### config.mk
export PLATFORM = ihp-sg13g2
export DESIGN_NAME = fp_div_seq_flat
export DESIGN_NICKNAME = d
export VERILOG_FILES = /design/src/rtl/fp_div_seq_if.sv /design/src/rtl/fp_div_seq.sv /design/src/flat_wrapper.sv
export SDC_FILE = /design/constraint.sdc
export NUM_CORES = 1
export LEC_CHECK = 0
export ABC_CLOCK_PERIOD_IN_PS = 2200
export BUFFER_PORTS_ARGS = -buffer_cell sg13g2_buf_2
export CAP_MARGIN = 15
export CORE_AREA = 20 20 188 191
export CTS_CLUSTER_SIZE = 7
export DETAILED_ROUTE_END_ITERATION = 16
export DIE_AREA = 0 0 208 211
export GPL_ROUTABILITY_DRIVEN = 0
export PLACE_DENSITY = 0.71
export SETUP_SLACK_MARGIN = 0.02
export SYNTH_ARGS = -nofsm -noshare
export SYNTH_HDL_FRONTEND = slang
export SYNTH_SLANG_ARGS = --single-unit
### constraint.sdc
create_clock -name clk -period 2.2 [get_ports clk]
set_input_delay 0.11 -clock clk [delete_from_list [all_inputs] [get_ports clk]]
set_output_delay 0.11 -clock clk [all_outputs]
set_load 0.01 [all_outputs]
### src/rtl/fp_div_seq_if.sv
// Handshake/operand bundle between a controller and the sequential FP32 divider.
interface fp_div_seq_if;
    logic        start;
    logic [31:0] A;
    logic [31:0] B;
    logic        busy;
    logic        done;
    logic [31:0] Q;
    logic        underflow;
    logic        overflow;
    logic        div_by_zero;

    modport master (
        output start, A, B,
        input  busy, done, Q, underflow, overflow, div_by_zero
    );

    modport slave (
        input  start, A, B,
        output busy, done, Q, underflow, overflow, div_by_zero
    );
endinterface

### src/rtl/fp_div_seq.sv
// Sequential FP32 divider: 25-cycle restoring mantissa divide plus one normalise cycle.
// Simplified number model: no denormals/NaN, truncated mantissa.
module fp_div_seq (
    input  logic         clk,
    input  logic         rst_n,
    fp_div_seq_if.slave  bus
);
    typedef enum logic [1:0] {IDLE, DIV, NORM} state_t;

    state_t      state, state_nxt;
    logic [4:0]  cnt;
    logic [24:0] rem;
    logic [24:0] quo;
    logic [23:0] dvs;
    logic [9:0]  exp_r;
    logic        sign_r;
    logic [31:0] q_r;
    logic        done_r, uf_r, of_r, dz_r;

    logic        a_zero, b_zero, special, ge;
    logic [24:0] rem_sel;
    logic [9:0]  exp_in, exp_n;
    logic [22:0] man_n;
    logic        in_sign;

    assign a_zero  = (bus.A[30:23] == 8'd0);
    assign b_zero  = (bus.B[30:23] == 8'd0);
    assign special = a_zero | b_zero;
    assign in_sign = bus.A[31] ^ bus.B[31];
    // Biased exponent difference; 10 bits two's complement covers -127..382
    assign exp_in  = {2'b00, bus.A[30:23]} - {2'b00, bus.B[30:23]} + 10'd127;

    assign ge      = (rem >= {1'b0, dvs});
    assign rem_sel = ge ? (rem - {1'b0, dvs}) : rem;

    assign exp_n   = quo[24] ? exp_r : (exp_r - 10'd1);
    assign man_n   = quo[24] ? quo[23:1] : quo[22:0];

    always_comb begin
        state_nxt = state;
        case (state)
            IDLE:    if (bus.start && !special) state_nxt = DIV;
            DIV:     if (cnt == 5'd0) state_nxt = NORM;
            NORM:    state_nxt = IDLE;
            default: state_nxt = IDLE;
        endcase
    end

    always_ff @(posedge clk or negedge rst_n) begin
        if (!rst_n) state <= IDLE;
        else        state <= state_nxt;
    end

    always_ff @(posedge clk or negedge rst_n) begin
        if (!rst_n) begin
            cnt    <= '0;
            rem    <= '0;
            quo    <= '0;
            dvs    <= '0;
            exp_r  <= '0;
            sign_r <= 1'b0;
            q_r    <= '0;
            done_r <= 1'b0;
            uf_r   <= 1'b0;
            of_r   <= 1'b0;
            dz_r   <= 1'b0;
        end else begin
            done_r <= 1'b0;
            case (state)
                IDLE: if (bus.start) begin
                    uf_r   <= 1'b0;
                    of_r   <= 1'b0;
                    dz_r   <= 1'b0;
                    sign_r <= in_sign;
                    exp_r  <= exp_in;
                    dvs    <= {1'b1, bus.B[22:0]};
                    rem    <= {2'b01, bus.A[22:0]};
                    quo    <= '0;
                    cnt    <= 5'd24;
                    // Zero divisor wins over zero dividend
                    if (b_zero) begin
                        dz_r   <= 1'b1;
                        q_r    <= {in_sign, 8'hFF, 23'd0};
                        done_r <= 1'b1;
                    end else if (a_zero) begin
                        q_r    <= {in_sign, 31'd0};
                        done_r <= 1'b1;
                    end
                end
                DIV: begin
                    quo <= {quo[23:0], ge};
                    rem <= {rem_sel[23:0], 1'b0};
                    if (cnt != 5'd0) cnt <= cnt - 5'd1;
                end
                NORM: begin
                    done_r <= 1'b1;
                    if (exp_n[9] || exp_n == 10'd0) begin
                        uf_r <= 1'b1;
                        q_r  <= {sign_r, 31'd0};
                    end else if (exp_n >= 10'd255) begin
                        of_r <= 1'b1;
                        q_r  <= {sign_r, 8'hFF, 23'd0};
                    end else begin
                        q_r  <= {sign_r, exp_n[7:0], man_n};
                    end
                end
                default: ;
            endcase
        end
    end

    assign bus.busy        = (state == DIV) || (state == NORM);
    assign bus.done        = done_r;
    assign bus.Q           = q_r;
    assign bus.underflow   = uf_r;
    assign bus.overflow    = of_r;
    assign bus.div_by_zero = dz_r;
endmodule

### src/flat_wrapper.sv
// flat-port wrapper written by rule: the top's interface ports become plain ports
module fp_div_seq_flat 
  (clk, rst_n, bus_start, bus_A, bus_B, bus_busy, bus_done, bus_Q, bus_underflow, bus_overflow, bus_div_by_zero);
  fp_div_seq_if bus_i ();
  input  logic clk;
  input  logic rst_n;
  input wire logic [$bits(bus_i.start)-1:0] bus_start;
  input wire logic [$bits(bus_i.A)-1:0] bus_A;
  input wire logic [$bits(bus_i.B)-1:0] bus_B;
  output wire logic [$bits(bus_i.busy)-1:0] bus_busy;
  output wire logic [$bits(bus_i.done)-1:0] bus_done;
  output wire logic [$bits(bus_i.Q)-1:0] bus_Q;
  output wire logic [$bits(bus_i.underflow)-1:0] bus_underflow;
  output wire logic [$bits(bus_i.overflow)-1:0] bus_overflow;
  output wire logic [$bits(bus_i.div_by_zero)-1:0] bus_div_by_zero;
  assign bus_i.start = bus_start;
  assign bus_i.A = bus_A;
  assign bus_i.B = bus_B;
  assign bus_busy = bus_i.busy;
  assign bus_done = bus_i.done;
  assign bus_Q = bus_i.Q;
  assign bus_underflow = bus_i.underflow;
  assign bus_overflow = bus_i.overflow;
  assign bus_div_by_zero = bus_i.div_by_zero;
  fp_div_seq u_core (.clk(clk), .rst_n(rst_n), .bus(bus_i));
endmodule
==> results of run 1 <==
-- repair_timing --
| item | 4_1_cts | 5_1_grt |
|---|---|---|
| endpoints found under the hold margin | 31 | 0 |
| gates resized for setup | 0 | 10 |
| hold buffers | 29 | 0 |
| setup buffers | 0 | 16 |
| endpoints found under the setup margin | 0 | 37 |
-- critical path: stages (launching register included) --
cell and delay, ns:
sg13g2_dfrbpq_1 0.22, sg13g2_nor2b_1 0.19, sg13g2_a21o_1 0.17, sg13g2_o21ai_1 0.11, sg13g2_o21ai_1 0.17, sg13g2_nand4_1 0.14
sg13g2_buf_2 0.11, sg13g2_nand3_1 0.04, sg13g2_nand4_1 0.14, sg13g2_buf_4 0.14, sg13g2_buf_1 0.07, sg13g2_nor3_1 0.15
sg13g2_xnor2_1 0.10, sg13g2_a221oi_1 0.13
-- through the flow --
stage / total power (W) / std cells / setup WS (ns) / area [um2] / hold slack (ns)
final: 0.0116 / 1118 / 0.181 / 17000 / 0.0229
after global placement: 0.00825 / 1024 / 0.138 / 14800 / 0.270
after detailed placement: 0.00833 / 1024 / 0.0630 / 14800 / 0.273
after CTS: 0.0114 / 1102 / 0.0549 / 16800 / 0.00344
after global routing: 0.0122 / 1118 / 0.0117 / 17000 / 0.0116
after floorplan: 0.00756 / 906 / 0.370 / 13800 / 0.206
-- cells in the final DEF, fill, tap and decap left out, types with 36 or more instances in the layout --
cell / n
sg13g2_a22oi_1: 66
sg13g2_buf_1: 78
sg13g2_buf_2: 112
sg13g2_buf_8: 36
sg13g2_dfrbpq_1: 126
sg13g2_inv_1: 105
sg13g2_mux2_1: 40
sg13g2_nand2_1: 82
sg13g2_nor2_1: 56
sg13g2_o21ai_1: 77
sg13g2_xnor2_1: 40
-- path summary, 6_finish.rpt --
path,start,end,cells past startpoint
max in group asynchronous,rst_n,u_core.bus.div_by_zero$_DFFE_PN0P_,5
worst max register to register,u_core.rem[6]$_DFFE_PN0P_,u_core.rem[12]$_DFFE_PN0P_,13
worst min register to register,u_core.bus.Q[31]$_DFFE_PN0P_,u_core.bus.Q[31]$_DFFE_PN0P_,2
min in group asynchronous,rst_n,u_core.dvs[3]$_DFFE_PN0P_,2
worst min-delay path,bus_start,u_core.bus.underflow$_DFFE_PN0P_,4
worst max-delay path,u_core.rem[6]$_DFFE_PN0P_,u_core.rem[12]$_DFFE_PN0P_,13
-- flip-flops by register name (all words and copies together) (netlist names) --
register and flops:
u_core.bus.Q 32, u_core.bus.underflow 1, u_core.bus.overflow 1, u_core.rem 25
u_core.sign_r 1, u_core.quo 25, u_core.state 2, u_core.dvs 24
u_core.bus.div_by_zero 1, u_core.cnt 5, u_core.bus.done 1, u_core.exp_r 10
-- final cells by class --
type / instances / share of cell area, %
flip-flops and latches: 128 / 36.9
repair buffers: 224 / 12.7
clock buffers: 49 / 8.86
inverters: 105 / 3.37
multi-input cells: 612 / 38.1
-- cell families after synthesis --
group	after synthesis	share of synthesized area, %
AOI/OAI and AO/OA	215	16.2
buffers and inverters	166	8.01
and+or+nand+nor	302	19.5
muxes	40	5.24
DFF	128	45.3
xor gates and xnor gates	55	5.77
-- where the power goes --
part,total (W),switching (W),internal [W]
logic,0.00377,0.00199,0.00178
registers,0.00482,0.000543,0.00428
clock network,0.00302,0.000870,0.00215
total,0.0116,0.00340,0.00821
-- metal layers --
layer   up-vias  share of wire, %  global-route usage [%]
Metal1     3633                 -                       -
Metal2     3139                53                    21.8
Metal3      176                43                    13.1
Metal4        2               3.4                   0.180
Metal5        -            0.0036                       0
==> impl_results.html, run 1 <==
<table>
<tr><th>Metric</th><th>Value</th></tr>
<tr><th colspan="2">Worst setup path</th></tr>
<tr><td>Crit start category</td><td>flop</td></tr>
<tr><td>Type of the worst setup path</td><td>reg2reg</td></tr>
<tr><td>Data arrival time of the critical path</td><td>2.25 ns</td></tr>
<tr><td>Critical Path End Type</td><td>flop</td></tr>
<tr><td>Max FO, Critical Path</td><td>7</td></tr>
<tr><td>Required arrival time at the worst endpoint</td><td>about 2.4 ns</td></tr>
<tr><td>Reg-to-reg slack, setup</td><td>between 0.15 and 0.2 ns</td></tr>
<tr><th colspan="2">Timing</th></tr>
<tr><td>Final count of pins violating max slew</td><td>0</td></tr>
<tr><td>Max-fanout violation count</td><td>1</td></tr>
<tr><td>Skew final</td><td>0.00806 ns</td></tr>
<tr><td>Min Clock Period, post-route</td><td>between 2 and 2.5 ns</td></tr>
<tr><td>Setup Viol. Count Final</td><td>0</td></tr>
<tr><td>Slew margin rel.</td><td>around four fifths</td></tr>
<tr><td>Setup repair after global routing missed its margin</td><td>no</td></tr>
<tr><td>Slew at the pin with the worst max-slew slack</td><td>0.489 ns</td></tr>
<tr><td>Period Utilization, post-route</td><td>between 90% and 100%</td></tr>
<tr><td>Endpoints failing hold</td><td>0</td></tr>
<tr><td>Setup_tns</td><td>0 ns</td></tr>
<tr><td>Highest clock rate</td><td>~500 MHz</td></tr>
<tr><th colspan="2">Status</th></tr>
<tr><td>Run status</td><td>finished, violations left</td></tr>
<tr><td>Violated checks</td><td>max-fanout violations</td></tr>
<tr><th colspan="2">Drt</th></tr>
<tr><td>Vias per cell</td><td>roughly 6.2</td></tr>
<tr><td>Final antenna-violating net count</td><td>0</td></tr>
<tr><td>Routed length on Metal2</td><td>around 15000 um</td></tr>
<tr><td>Detail Route Metal3 WL</td><td>between 10000 and 15000 um</td></tr>
<tr><td>Wire length per cell after detailed routing</td><td>around 25 um</td></tr>
<tr><td>First-iteration detailed-routing DRC count</td><td>around 390</td></tr>
<tr><td>Routed length on Metal4</td><td>around 950 um</td></tr>
<tr><td>Detailed-route via count</td><td>6950</td></tr>
<tr><td>Post-detailed-route DRC marker count</td><td>0</td></tr>
<tr><td>Detailed Route WL</td><td>28100 um</td></tr>
<tr><td>Detailed-routing iteration count for the pre-antenna-repair pass</td><td>4</td></tr>
<tr><th colspan="2">Synth</th></tr>
<tr><td>Most common cell in the synthesized netlist</td><td>sg13g2_dfrbpq_1</td></tr>
<tr><td>Combined area of all synthesized cells</td><td>13800 um2</td></tr>
<tr><td>Synthesized instance count</td><td>approximately 900</td></tr>
<tr><td>Fraction of the yosys area taken by sequential cells</td><td>about 45%</td></tr>
<tr><td>Commonest register cell after synthesis</td><td>sg13g2_dfrbpq_1</td></tr>
<tr><td>Biggest area consumer among synthesized cells</td><td>sg13g2_dfrbpq_1</td></tr>
<tr><td>Commonest cells post-synth</td><td>sg13g2_dfrbpq_1, sg13g2_inv_1, sg13g2_nand2_1</td></tr>
<tr><td>FF+latch count, synth</td><td>around 130</td></tr>
<tr><td>Share of Yosys cell area claimed by the top area cell type</td><td>approximately 45%</td></tr>
<tr><td>Number of distinct standard cells referenced by the synthesized netlist</td><td>33</td></tr>
<tr><td>Post-Synthesis Mean Instance Area</td><td>between 15 and 20 um2</td></tr>
<tr><td>Number of synthesis warnings</td><td>1</td></tr>
<tr><td>Post-Synthesis Net Count</td><td>roughly 1000</td></tr>
<tr><td>Area contributors post-synth</td><td>sg13g2_dfrbpq_1, sg13g2_mux2_1, sg13g2_a22oi_1</td></tr>
<tr><th colspan="2">Final layout</th></tr>
<tr><td>Fraction of layout instances using a drive strength above 1</td><td>16.0%</td></tr>
<tr><td>Signed area change from the synthesized netlist to the final layout</td><td>22.6%</td></tr>
<tr><td>Count of filler cells inserted in the layout</td><td>1430</td></tr>
<tr><td>Seq. cell area</td><td>6270 um2</td></tr>
<tr><td>Final net count</td><td>roughly 1200</td></tr>
<tr><td>Diodes inserted</td><td>0</td></tr>
<tr><td>Final core utilization</td><td>61.0%</td></tr>
<tr><td>Footprint of the multi-input gates</td><td>between 6000 and 7000 um2</td></tr>
<tr><th colspan="2">Global route</th></tr>
<tr><td>GRT Total Usage</td><td>under 10%</td></tr>
<tr><td>Maximum number of pins on one net before global-route repair</td><td>17</td></tr>
<tr><td>Global-route wire length before repair</td><td>approximately 44000 um</td></tr>
<tr><td>Via count of the first global-routing pass</td><td>6845</td></tr>
<tr><td>Overflow left after global routing</td><td>0</td></tr>
<tr><td>Initial antenna violation count</td><td>0</td></tr>
<tr><th colspan="2">Place</th></tr>
<tr><td>Count of input and output buffers</td><td>103</td></tr>
<tr><td>Estimated wirelength of the detail-placed design</td><td>21100 um</td></tr>
<tr><th colspan="2">Clocking</th></tr>
<tr><td>Clk slew on worst S/H paths</td><td>~0.020 ns</td></tr>
<tr><td>Root buffer selected by CTS</td><td>sg13g2_buf_8</td></tr>
<tr><td>Clock network latency to the later pin of the worst-skew pair</td><td>approximately 0.37 ns</td></tr>
<tr><td>Number of buffers on the longest clock path</td><td>3</td></tr>
<tr><td>Clk sinks</td><td>about 130</td></tr>
<tr><td>TritonCTS clock tree</td><td>built</td></tr>
<tr><td>Clock buffer count from CTS</td><td>just under 50</td></tr>
<tr><td>CTS H-Tree Depth</td><td>5</td></tr>
<tr><th colspan="2">Die</th></tr>
<tr><td>Vert. Die Dim</td><td>about 210 um</td></tr>
<tr><td>Area of the die</td><td>between 40000 and 50000 um2</td></tr>
<tr><td>Tap cell count</td><td>0</td></tr>
<tr><td>Starting density of the core</td><td>between 40% and 50%</td></tr>
<tr><td>Placeable core region</td><td>between 20000 and 30000 um2</td></tr>
<tr><td>Floorplan die width</td><td>208 um</td></tr>
<tr><td>Number of ports placed on the die boundary</td><td>around 100</td></tr>
<tr><td>Count of standard-cell rows</td><td>44</td></tr>
<tr><th colspan="2">Power and ir drop</th></tr>
<tr><td>Worst supply voltage drop on vdd</td><td>~14 mV</td></tr>
<tr><td>Total power per unit cell area</td><td>roughly 680 nW/um2</td></tr>
<tr><td>Static Leak</td><td>804 nW</td></tr>
<tr><th colspan="2">Worst hold path</th></tr>
<tr><td>Class of the tightest hold or removal check</td><td>in2reg</td></tr>
<tr><th colspan="2">Job</th></tr>
<tr><td>Max Cap Violations</td><td>0</td></tr>
</table>
Note: power is estimated with default switching activity, not from simulation.
==> run 2: changes to the inputs <==
- ABC_CLOCK_PERIOD_IN_PS: 2200 -> 1790
- PLACE_DENSITY: 0.71 -> unset
- PLACE_DENSITY_LB_ADDON: unset -> 0.15
- clock period: 2.2 -> 1.79 ns (I/O delays scaled with it)
==> run 2 against run 1 <==
Compared with the run above: the run ends with max-fanout violations, negative setup slack unresolved; power grew 31%; design area up 6.3%; sequential power grew 20%; setup slack worse by 0.32 ns; register-to-register slack got worse by 0.32 ns; global-route usage grew 0.62 points; count of clock-buffer cells in the layout stayed put; via count grew 3.8%; non-clock buffer count up 115; critical endpoint is now u_core.rem[22]$_DFFE_PN0P_.
==> impl_results.html, run 2 (synthesis gave the netlist of run 1 again) <==
<table>
<tr><th>Metric</th><th>Value</th></tr>
<tr><th colspan="2">Die</th></tr>
<tr><td>Vert. Die Dim</td><td>approximately 210 um</td></tr>
<tr><td>Count of standard-cell rows</td><td>44</td></tr>
<tr><td>Starting density of the core</td><td>49.7%</td></tr>
<tr><td>Area of the die</td><td>about 44000 um2</td></tr>
<tr><td>Number of ports placed on the die boundary</td><td>roughly 100</td></tr>
<tr><td>Tap cell count</td><td>0</td></tr>
<tr><td>Floorplan die width</td><td>208 um</td></tr>
<tr><td>Placeable core region</td><td>roughly 28000 um2</td></tr>
<tr><th colspan="2">Place</th></tr>
<tr><td>Worst slack at placement</td><td>-0.146 ns</td></tr>
<tr><td>Estimated wirelength of the detail-placed design</td><td>between 20000 and 25000 um</td></tr>
<tr><td>Count of input and output buffers</td><td>103</td></tr>
<tr><td>Area after detailed placement</td><td>between 15000 and 20000 um2</td></tr>
<tr><th colspan="2">Clocking</th></tr>
<tr><td>TritonCTS clock tree</td><td>built</td></tr>
<tr><td>Clk slew on worst S/H paths</td><td>around 0.020 ns</td></tr>
<tr><td>CTS H-Tree Depth</td><td>5</td></tr>
<tr><td>Clk sinks</td><td>128</td></tr>
<tr><td>Number of buffers on the longest clock path</td><td>3</td></tr>
<tr><td>Clock network latency to the later pin of the worst-skew pair</td><td>between 0.3 and 0.4 ns</td></tr>
<tr><td>Root buffer selected by CTS</td><td>sg13g2_buf_8</td></tr>
<tr><td>Clock buffer count from CTS</td><td>roughly 50</td></tr>
<tr><th colspan="2">Drt</th></tr>
<tr><td>Post-detailed-route DRC marker count</td><td>0</td></tr>
<tr><td>Vias per cell</td><td>roughly 5.8</td></tr>
<tr><td>First-iteration detailed-routing DRC count</td><td>about 400</td></tr>
<tr><td>Final antenna-violating net count</td><td>0</td></tr>
<tr><td>Detailed-route via count</td><td>just over 7000</td></tr>
<tr><td>Wire length per cell after detailed routing</td><td>roughly 24 um</td></tr>
<tr><td>Detailed Route WL</td><td>29400 um</td></tr>
<tr><td>Detailed-routing iteration count for the pre-antenna-repair pass</td><td>4</td></tr>
<tr><th colspan="2">Worst hold path</th></tr>
<tr><td>Worst Hold Depth</td><td>4</td></tr>
<tr><td>Class of the tightest hold or removal check</td><td>in2reg</td></tr>
<tr><th colspan="2">Timing</th></tr>
<tr><td>Worst Hold Margin</td><td>0.0146 ns</td></tr>
<tr><td>Min Clock Period, post-route</td><td>1.93 ns</td></tr>
<tr><td>Final count of pins violating max slew</td><td>0</td></tr>
<tr><td>Skew final</td><td>around 0.0068 ns</td></tr>
<tr><td>Max-fanout violation count</td><td>1</td></tr>
<tr><td>Slew at the pin with the worst max-slew slack</td><td>roughly 0.29 ns</td></tr>
<tr><td>Highest clock rate</td><td>approximately 520 MHz</td></tr>
<tr><td>Slew margin rel.</td><td>88.6%</td></tr>
<tr><td>Setup Viol. Count Final</td><td>24</td></tr>
<tr><td>Period Utilization, post-route</td><td>108%</td></tr>
<tr><td>Min setup slack post-route</td><td>-0.142 ns</td></tr>
<tr><td>Setup repair after global routing missed its margin</td><td>yes</td></tr>
<tr><td>Endpoints failing hold</td><td>0</td></tr>
<tr><th colspan="2">Final layout</th></tr>
<tr><td>Non-Filler Cell Area, Final</td><td>18100 um2</td></tr>
<tr><td>Leading cell type in the layout, fill and taps excluded</td><td>sg13g2_buf_1</td></tr>
<tr><td>Count of filler cells inserted in the layout</td><td>around 1400</td></tr>
<tr><td>Flip-flop count of the largest register, all copies and words added</td><td>32</td></tr>
<tr><td>Diodes inserted</td><td>0</td></tr>
<tr><td>Final core utilization</td><td>between 60% and 70%</td></tr>
<tr><td>Top library cells by usage in the layout, fill and taps aside</td><td>sg13g2_buf_1, sg13g2_dfrbpq_1, sg13g2_buf_2</td></tr>
<tr><td>Fraction of layout instances using a drive strength above 1</td><td>17.1%</td></tr>
<tr><td>Final net count</td><td>1302</td></tr>
<tr><td>Signed area change from the synthesized netlist to the final layout</td><td>30.4%</td></tr>
<tr><th colspan="2">Worst setup path</th></tr>
<tr><td>Max FO, Critical Path</td><td>3</td></tr>
<tr><td>Crit start category</td><td>flop</td></tr>
<tr><td>Critical Path End Type</td><td>flop</td></tr>
<tr><td>R2r worst-path depth</td><td>14</td></tr>
<tr><td>Required arrival time at the worst endpoint</td><td>around 2 ns</td></tr>
<tr><td>Data arrival time of the critical path</td><td>between 2 and 2.5 ns</td></tr>
<tr><td>Type of the worst setup path</td><td>reg2reg</td></tr>
<tr><th colspan="2">Global route</th></tr>
<tr><td>Overflow left after global routing</td><td>0</td></tr>
<tr><td>Maximum number of pins on one net before global-route repair</td><td>17</td></tr>
<tr><td>GRT Total Usage</td><td>a little under a tenth</td></tr>
<tr><td>Initial antenna violation count</td><td>0</td></tr>
<tr><td>Global-route wire length before repair</td><td>47200 um</td></tr>
<tr><td>Via count of the first global-routing pass</td><td>7379</td></tr>
<tr><th colspan="2">Job</th></tr>
<tr><td>Max Cap Violations</td><td>0</td></tr>
<tr><th colspan="2">Power and ir drop</th></tr>
<tr><td>Worst supply voltage drop on vdd</td><td>about 24 mV</td></tr>
<tr><td>Static Leak</td><td>between 700 and 800 nW</td></tr>
<tr><td>Total power per unit cell area</td><td>840 nW/um2</td></tr>
<tr><th colspan="2">Status</th></tr>
<tr><td>Violated checks</td><td>max-fanout violations, negative setup slack</td></tr>
<tr><td>Run status</td><td>finished, violations left</td></tr>
</table>
[run 2: changes by cell type in the layout (fill, tap and decap cells not counted), moves of 3 or more]
cell / delta
sg13g2_dlygate4sd3_1: +4
sg13g2_nor2_2: +10
sg13g2_buf_2: +10
sg13g2_nor2_1: -10
sg13g2_buf_8: +6
sg13g2_nor4_2: +3
sg13g2_nor4_1: -3
sg13g2_buf_1: +94
[run 2: routing by layer]
| metal | vias up | wire length (um) | GRT usage [%] |
|---|---|---|---|
| Metal5 | - | 0 | 0 |
| Metal4 | 0 | 689 | 0 |
| Metal3 | 139 | 12900 | 14.5 |
| Metal2 | 3207 | 15900 | 23.0 |
| Metal1 | 3866 | - | - |
[run 2: power by group]
part | total (W) | internal, W | switching (W)
registers | 0.00577 | 0.00526 | 0.000517
logic | 0.00569 | 0.00281 | 0.00288
clock network | 0.00370 | 0.00264 | 0.00105
[run 2: what timing repair did]
item / 4_1_cts / 5_1_grt
endpoints found under the setup margin: 31 / 56
hold buffers: 31 / 2
pin swaps: 40 / 14
hold endpoints to repair: 31 / 2
resized for setup: 30 / 6
setup buffers: 12 / 8
[run 2: worst max-delay path: stages, from the launching register on]
cell             delay, ns
sg13g2_dfrbpq_2       0.18
sg13g2_nand2b_2       0.09
sg13g2_nand2_1        0.06
sg13g2_a221oi_1       0.21
sg13g2_nor3_1         0.11
sg13g2_o21ai_1        0.14
sg13g2_nand4_1        0.20
sg13g2_buf_1          0.12
sg13g2_a21o_1         0.12
sg13g2_buf_2          0.08
sg13g2_a22oi_1        0.10
sg13g2_o21ai_1        0.09
sg13g2_buf_1          0.08
sg13g2_and3_1         0.08
sg13g2_nor4_2         0.12
[run 2: final timing paths]
kind	start	end	slack (ns)
max in group asynchronous	rst_n	u_core.exp_r[8]$_DFFE_PN0P_	1.20
min	bus_A[8]	u_core.rem[8]$_DFFE_PN0P_	0.01
max	u_core.rem[7]$_DFFE_PN0P_	u_core.rem[22]$_DFFE_PN0P_	-0.14
min in group asynchronous	rst_n	u_core.dvs[15]$_DFFE_PN0P_	0.14
min reg2reg	u_core.bus.Q[31]$_DFFE_PN0P_	u_core.bus.Q[31]$_DFFE_PN0P_	0.29
max reg2reg	u_core.rem[7]$_DFFE_PN0P_	u_core.rem[22]$_DFFE_PN0P_	-0.14
[run 2: through the flow]
step | total power, W | cells | setup TNS (ns)
finish | 0.0152 | 1233 | -2.44
global route | 0.0161 | 1233 | -6.14
CTS | 0.0151 | 1223 | -1.57
detailed placement | 0.0108 | 1131 | -1.83
global placement | 0.0107 | 1131 | -0.147
floorplan | 0.00929 | 906 | 0
[run 2: cell type report]
type / count / area [um2] / share of cell area [%]
multi-input combinational: 612 / 6560 / 36.3
clock buffer: 49 / 1500 / 8.33
inverter: 105 / 572 / 3.17
sequential: 128 / 6270 / 34.7
timing repair buffer: 339 / 3150 / 17.4
==> run 3: changes to the inputs <==
- SKIP_CTS_REPAIR_TIMING: unset -> 1
- SKIP_LAST_GASP: unset -> 1
==> run 3 against run 2 <==
Compared with the run above: the flow still finishes with violations (max-fanout violations, negative setup slack); setup slack got worse by 0.013 ns; sequential share of layout area up 0.33 points; die area is the same; power is 1.6% lower; first-iteration DRC count decreased by 2.3%; design area is 0.95% lower; critical path type unchanged; maximum frequency down 0.69%; clock power hardly changed; critical path depth is 1 lower; sequential power is essentially flat; non-clock buffer count fell by 11; routed wire length shrank 0.54%.
==> impl_results.html, run 3 (synthesis gave the netlist of run 1 again) <==
<table>
<tr><th>Metric</th><th>Value</th></tr>
<tr><th colspan="2">Status</th></tr>
<tr><td>Run status</td><td>finished, violations left</td></tr>
<tr><td>Violated checks</td><td>max-fanout violations, negative setup slack</td></tr>
<tr><th colspan="2">Drt</th></tr>
<tr><td>Detailed-route via count</td><td>about 7000</td></tr>
<tr><td>Wire length per cell after detailed routing</td><td>23.9 um</td></tr>
<tr><td>Detailed Route WL</td><td>29300 um</td></tr>
<tr><td>First-iteration detailed-routing DRC count</td><td>between 300 and 400</td></tr>
<tr><td>Detailed-routing iteration count for the pre-antenna-repair pass</td><td>5</td></tr>
<tr><td>Final antenna-violating net count</td><td>0</td></tr>
<tr><td>Vias per cell</td><td>5.89</td></tr>
<tr><td>Post-detailed-route DRC marker count</td><td>0</td></tr>
<tr><th colspan="2">Timing</th></tr>
<tr><td>Skew final</td><td>0.00634 ns</td></tr>
<tr><td>Final count of pins violating max slew</td><td>0</td></tr>
<tr><td>Setup Viol. Count Final</td><td>23</td></tr>
<tr><td>Period Utilization, post-route</td><td>109%</td></tr>
<tr><td>Endpoints failing hold</td><td>0</td></tr>
<tr><td>Setup repair after global routing missed its margin</td><td>yes</td></tr>
<tr><td>Slew margin rel.</td><td>86.7%</td></tr>
<tr><td>Highest clock rate</td><td>around 510 MHz</td></tr>
<tr><td>Max-fanout violation count</td><td>1</td></tr>
<tr><td>Slew at the pin with the worst max-slew slack</td><td>approximately 0.33 ns</td></tr>
<tr><td>Min setup slack post-route</td><td>-0.156 ns</td></tr>
<tr><td>Min Clock Period, post-route</td><td>1.95 ns</td></tr>
<tr><th colspan="2">Global route</th></tr>
<tr><td>Via count of the first global-routing pass</td><td>7191</td></tr>
<tr><td>Global-route wire length before repair</td><td>45800 um</td></tr>
<tr><td>Overflow left after global routing</td><td>0</td></tr>
<tr><td>Maximum number of pins on one net before global-route repair</td><td>17</td></tr>
<tr><td>Initial antenna violation count</td><td>0</td></tr>
<tr><td>GRT Total Usage</td><td>8.89%</td></tr>
<tr><th colspan="2">Power and ir drop</th></tr>
<tr><td>Worst supply voltage drop on vdd</td><td>about 29 mV</td></tr>
<tr><td>Power after layout</td><td>0.0149 W</td></tr>
<tr><td>Register share of total power</td><td>between 30% and 40%</td></tr>
<tr><td>Net switching share of the total power</td><td>approximately 30%</td></tr>
<tr><td>Combinational share of power</td><td>about 37%</td></tr>
<tr><td>Total power per unit cell area</td><td>between 800 and 900 nW/um2</td></tr>
<tr><td>Clock power frac</td><td>around a quarter</td></tr>
<tr><td>Static Leak</td><td>approximately 750 nW</td></tr>
<tr><td>Internal power</td><td>0.0105 W</td></tr>
<tr><td>Switching power total</td><td>roughly 0.0044 W</td></tr>
<tr><th colspan="2">Place</th></tr>
<tr><td>Worst slack at placement</td><td>-0.146 ns</td></tr>
<tr><td>Count of input and output buffers</td><td>around 100</td></tr>
<tr><td>Estimated wirelength of the detail-placed design</td><td>around 22000 um</td></tr>
<tr><td>Area after detailed placement</td><td>between 15000 and 20000 um2</td></tr>
<tr><th colspan="2">Final layout</th></tr>
<tr><td>Diodes inserted</td><td>0</td></tr>
<tr><td>Non-Filler Cell Area, Final</td><td>17900 um2</td></tr>
<tr><td>Signed area change from the synthesized netlist to the final layout</td><td>29.1%</td></tr>
<tr><td>Final net count</td><td>1291</td></tr>
<tr><td>Top library cells by usage in the layout, fill and taps aside</td><td>sg13g2_buf_1, sg13g2_buf_2, sg13g2_dfrbpq_1</td></tr>
<tr><td>Fraction of layout instances using a drive strength above 1</td><td>17.5%</td></tr>
<tr><td>Leading cell type in the layout, fill and taps excluded</td><td>sg13g2_buf_1</td></tr>
<tr><td>Final core utilization</td><td>around 64%</td></tr>
<tr><td>Flip-flop count of the largest register, all copies and words added</td><td>32</td></tr>
<tr><th colspan="2">Clocking</th></tr>
<tr><td>Clk slew on worst S/H paths</td><td>approximately 0.03 ns</td></tr>
<tr><td>Clock network latency to the later pin of the worst-skew pair</td><td>about 0.37 ns</td></tr>
<tr><td>Clk sinks</td><td>roughly 130</td></tr>
<tr><td>Root buffer selected by CTS</td><td>sg13g2_buf_8</td></tr>
<tr><td>Clock buffer count from CTS</td><td>49</td></tr>
<tr><td>Number of buffers on the longest clock path</td><td>3</td></tr>
<tr><td>CTS H-Tree Depth</td><td>5</td></tr>
<tr><td>TritonCTS clock tree</td><td>built</td></tr>
<tr><th colspan="2">Die</th></tr>
<tr><td>Tap cell count</td><td>0</td></tr>
<tr><td>Count of standard-cell rows</td><td>between 40 and 50</td></tr>
<tr><td>Starting density of the core</td><td>between 40% and 50%</td></tr>
<tr><td>Floorplan die width</td><td>roughly 210 um</td></tr>
<tr><td>Placeable core region</td><td>between 20000 and 30000 um2</td></tr>
<tr><td>Vert. Die Dim</td><td>around 210 um</td></tr>
<tr><td>Number of ports placed on the die boundary</td><td>~100</td></tr>
<tr><td>Area of the die</td><td>43900 um2</td></tr>
<tr><th colspan="2">Worst setup path</th></tr>
<tr><td>Reg-to-reg slack, setup</td><td>-0.16 ns</td></tr>
<tr><td>Type of the worst setup path</td><td>reg2reg</td></tr>
<tr><td>Crit path buf inv count</td><td>3</td></tr>
<tr><td>Critical Path End Type</td><td>flop</td></tr>
<tr><td>Capturing instance or port of the critical path</td><td>u_core.rem[18]$_DFFE_PN0P_</td></tr>
<tr><td>Slowest cell on the critical path</td><td>sg13g2_dfrbpq_1</td></tr>
<tr><td>Crit start category</td><td>flop</td></tr>
<tr><td>Required arrival time at the worst endpoint</td><td>~2.0 ns</td></tr>
<tr><td>Max incr delay on CP</td><td>roughly 0.22 ns</td></tr>
<tr><td>Startpoint of the worst register-to-register path</td><td>u_core.dvs[6]$_DFFE_PN0P_</td></tr>
<tr><td>WP depth</td><td>13</td></tr>
<tr><td>CP Cell Sequence</td><td>nor2b_2 &gt; nor4_2 &gt; inv_1 &gt; nor4_2 &gt; buf_1 &gt; nor3_1 &gt; a221oi_1 &gt; buf_2 &gt; a221oi_1 &gt; or3_1 &gt; xor2_1 &gt; or4_1 &gt; nand4_1</td></tr>
<tr><td>Max FO, Critical Path</td><td>5</td></tr>
<tr><td>CP startpoint</td><td>u_core.dvs[6]$_DFFE_PN0P_</td></tr>
<tr><td>Data arrival time of the critical path</td><td>between 2 and 2.5 ns</td></tr>
<tr><td>Reg-to-Reg End</td><td>u_core.rem[18]$_DFFE_PN0P_</td></tr>
<tr><td>R2r worst-path depth</td><td>13</td></tr>
<tr><td>Kind of cell adding the most delay to the critical path</td><td>simple AND/OR/NAND/NOR gates</td></tr>
<tr><th colspan="2">Job</th></tr>
<tr><td>Max Cap Violations</td><td>0</td></tr>
<tr><th colspan="2">Worst hold path</th></tr>
<tr><td>Class of the tightest hold or removal check</td><td>in2reg</td></tr>
</table>
## run 3: worst min path at each step
stage	slack [ns]	depth (start not counted)	start	to
4_1_cts	-0.13	3	bus_B[8]	u_core.dvs[8]$_DFFE_PN0P_
6_report	0.01	4	bus_A[21]	u_core.rem[21]$_DFFE_PN0P_
3_3_place_gp	0.25	3	bus_B[8]	u_core.dvs[8]$_DFFE_PN0P_
2_1_floorplan	0.19	0	rst_n	u_core.bus.Q[0]$_DFFE_PN0P_
3_5_place_dp	0.25	3	bus_B[8]	u_core.dvs[8]$_DFFE_PN0P_
5_1_grt	0.003	4	bus_A[10]	u_core.rem[10]$_DFFE_PN0P_
## run 3: cell type report
| type | count | area (um2) |
|---|---|---|
| Inverter | 105 | 572 |
| Multi-Input combinational cell | 612 | 6580 |
| Timing Repair Buffer | 328 | 2960 |
| Sequential cell | 128 | 6270 |
| Fill cell | 1429 | 9980 |
| Clock buffer | 49 | 1500 |
## run 3: metrics by stage
stage | setup TNS, ns | hold slack (ns) | std cells
after floorplan | 0 | 0.185 | 906
after global placement | -0.147 | 0.251 | 1131
after detailed placement | -1.83 | 0.253 | 1131
after CTS | -2.18 | -0.127 | 1180
after global routing | -6.17 | 0.00308 | 1222
final | -2.54 | 0.0121 | 1222
## run 3: routing by layer
layer	GRT usage (%)	up-vias	wire length, um
Metal1	-	3845	-
Metal3	14.5	139	12900
Metal2	21.8	3213	15700
Metal5	0	-	0
Metal4	0	0	719
## run 3: tightest hold or removal path, stage by stage
cell and delay [ns]:
sg13g2_buf_2 0.07, sg13g2_a21oi_1 0.08, sg13g2_a21o_1 0.07, sg13g2_o21ai_1 0.04
## run 3: power groups by stage
| stage | Combinational, W | Sequential (W) | Clock [W] |
|---|---|---|---|
| CTS | 0.00502 | 0.00577 | 0.00373 |
| floorplan | 0.00365 | 0.00564 | 0 |
| detailed placement | 0.00499 | 0.00579 | 0 |
| finish | 0.00544 | 0.00578 | 0.00369 |
| global placement | 0.00491 | 0.00578 | 0 |
| global route | 0.00606 | 0.00587 | 0.00389 |
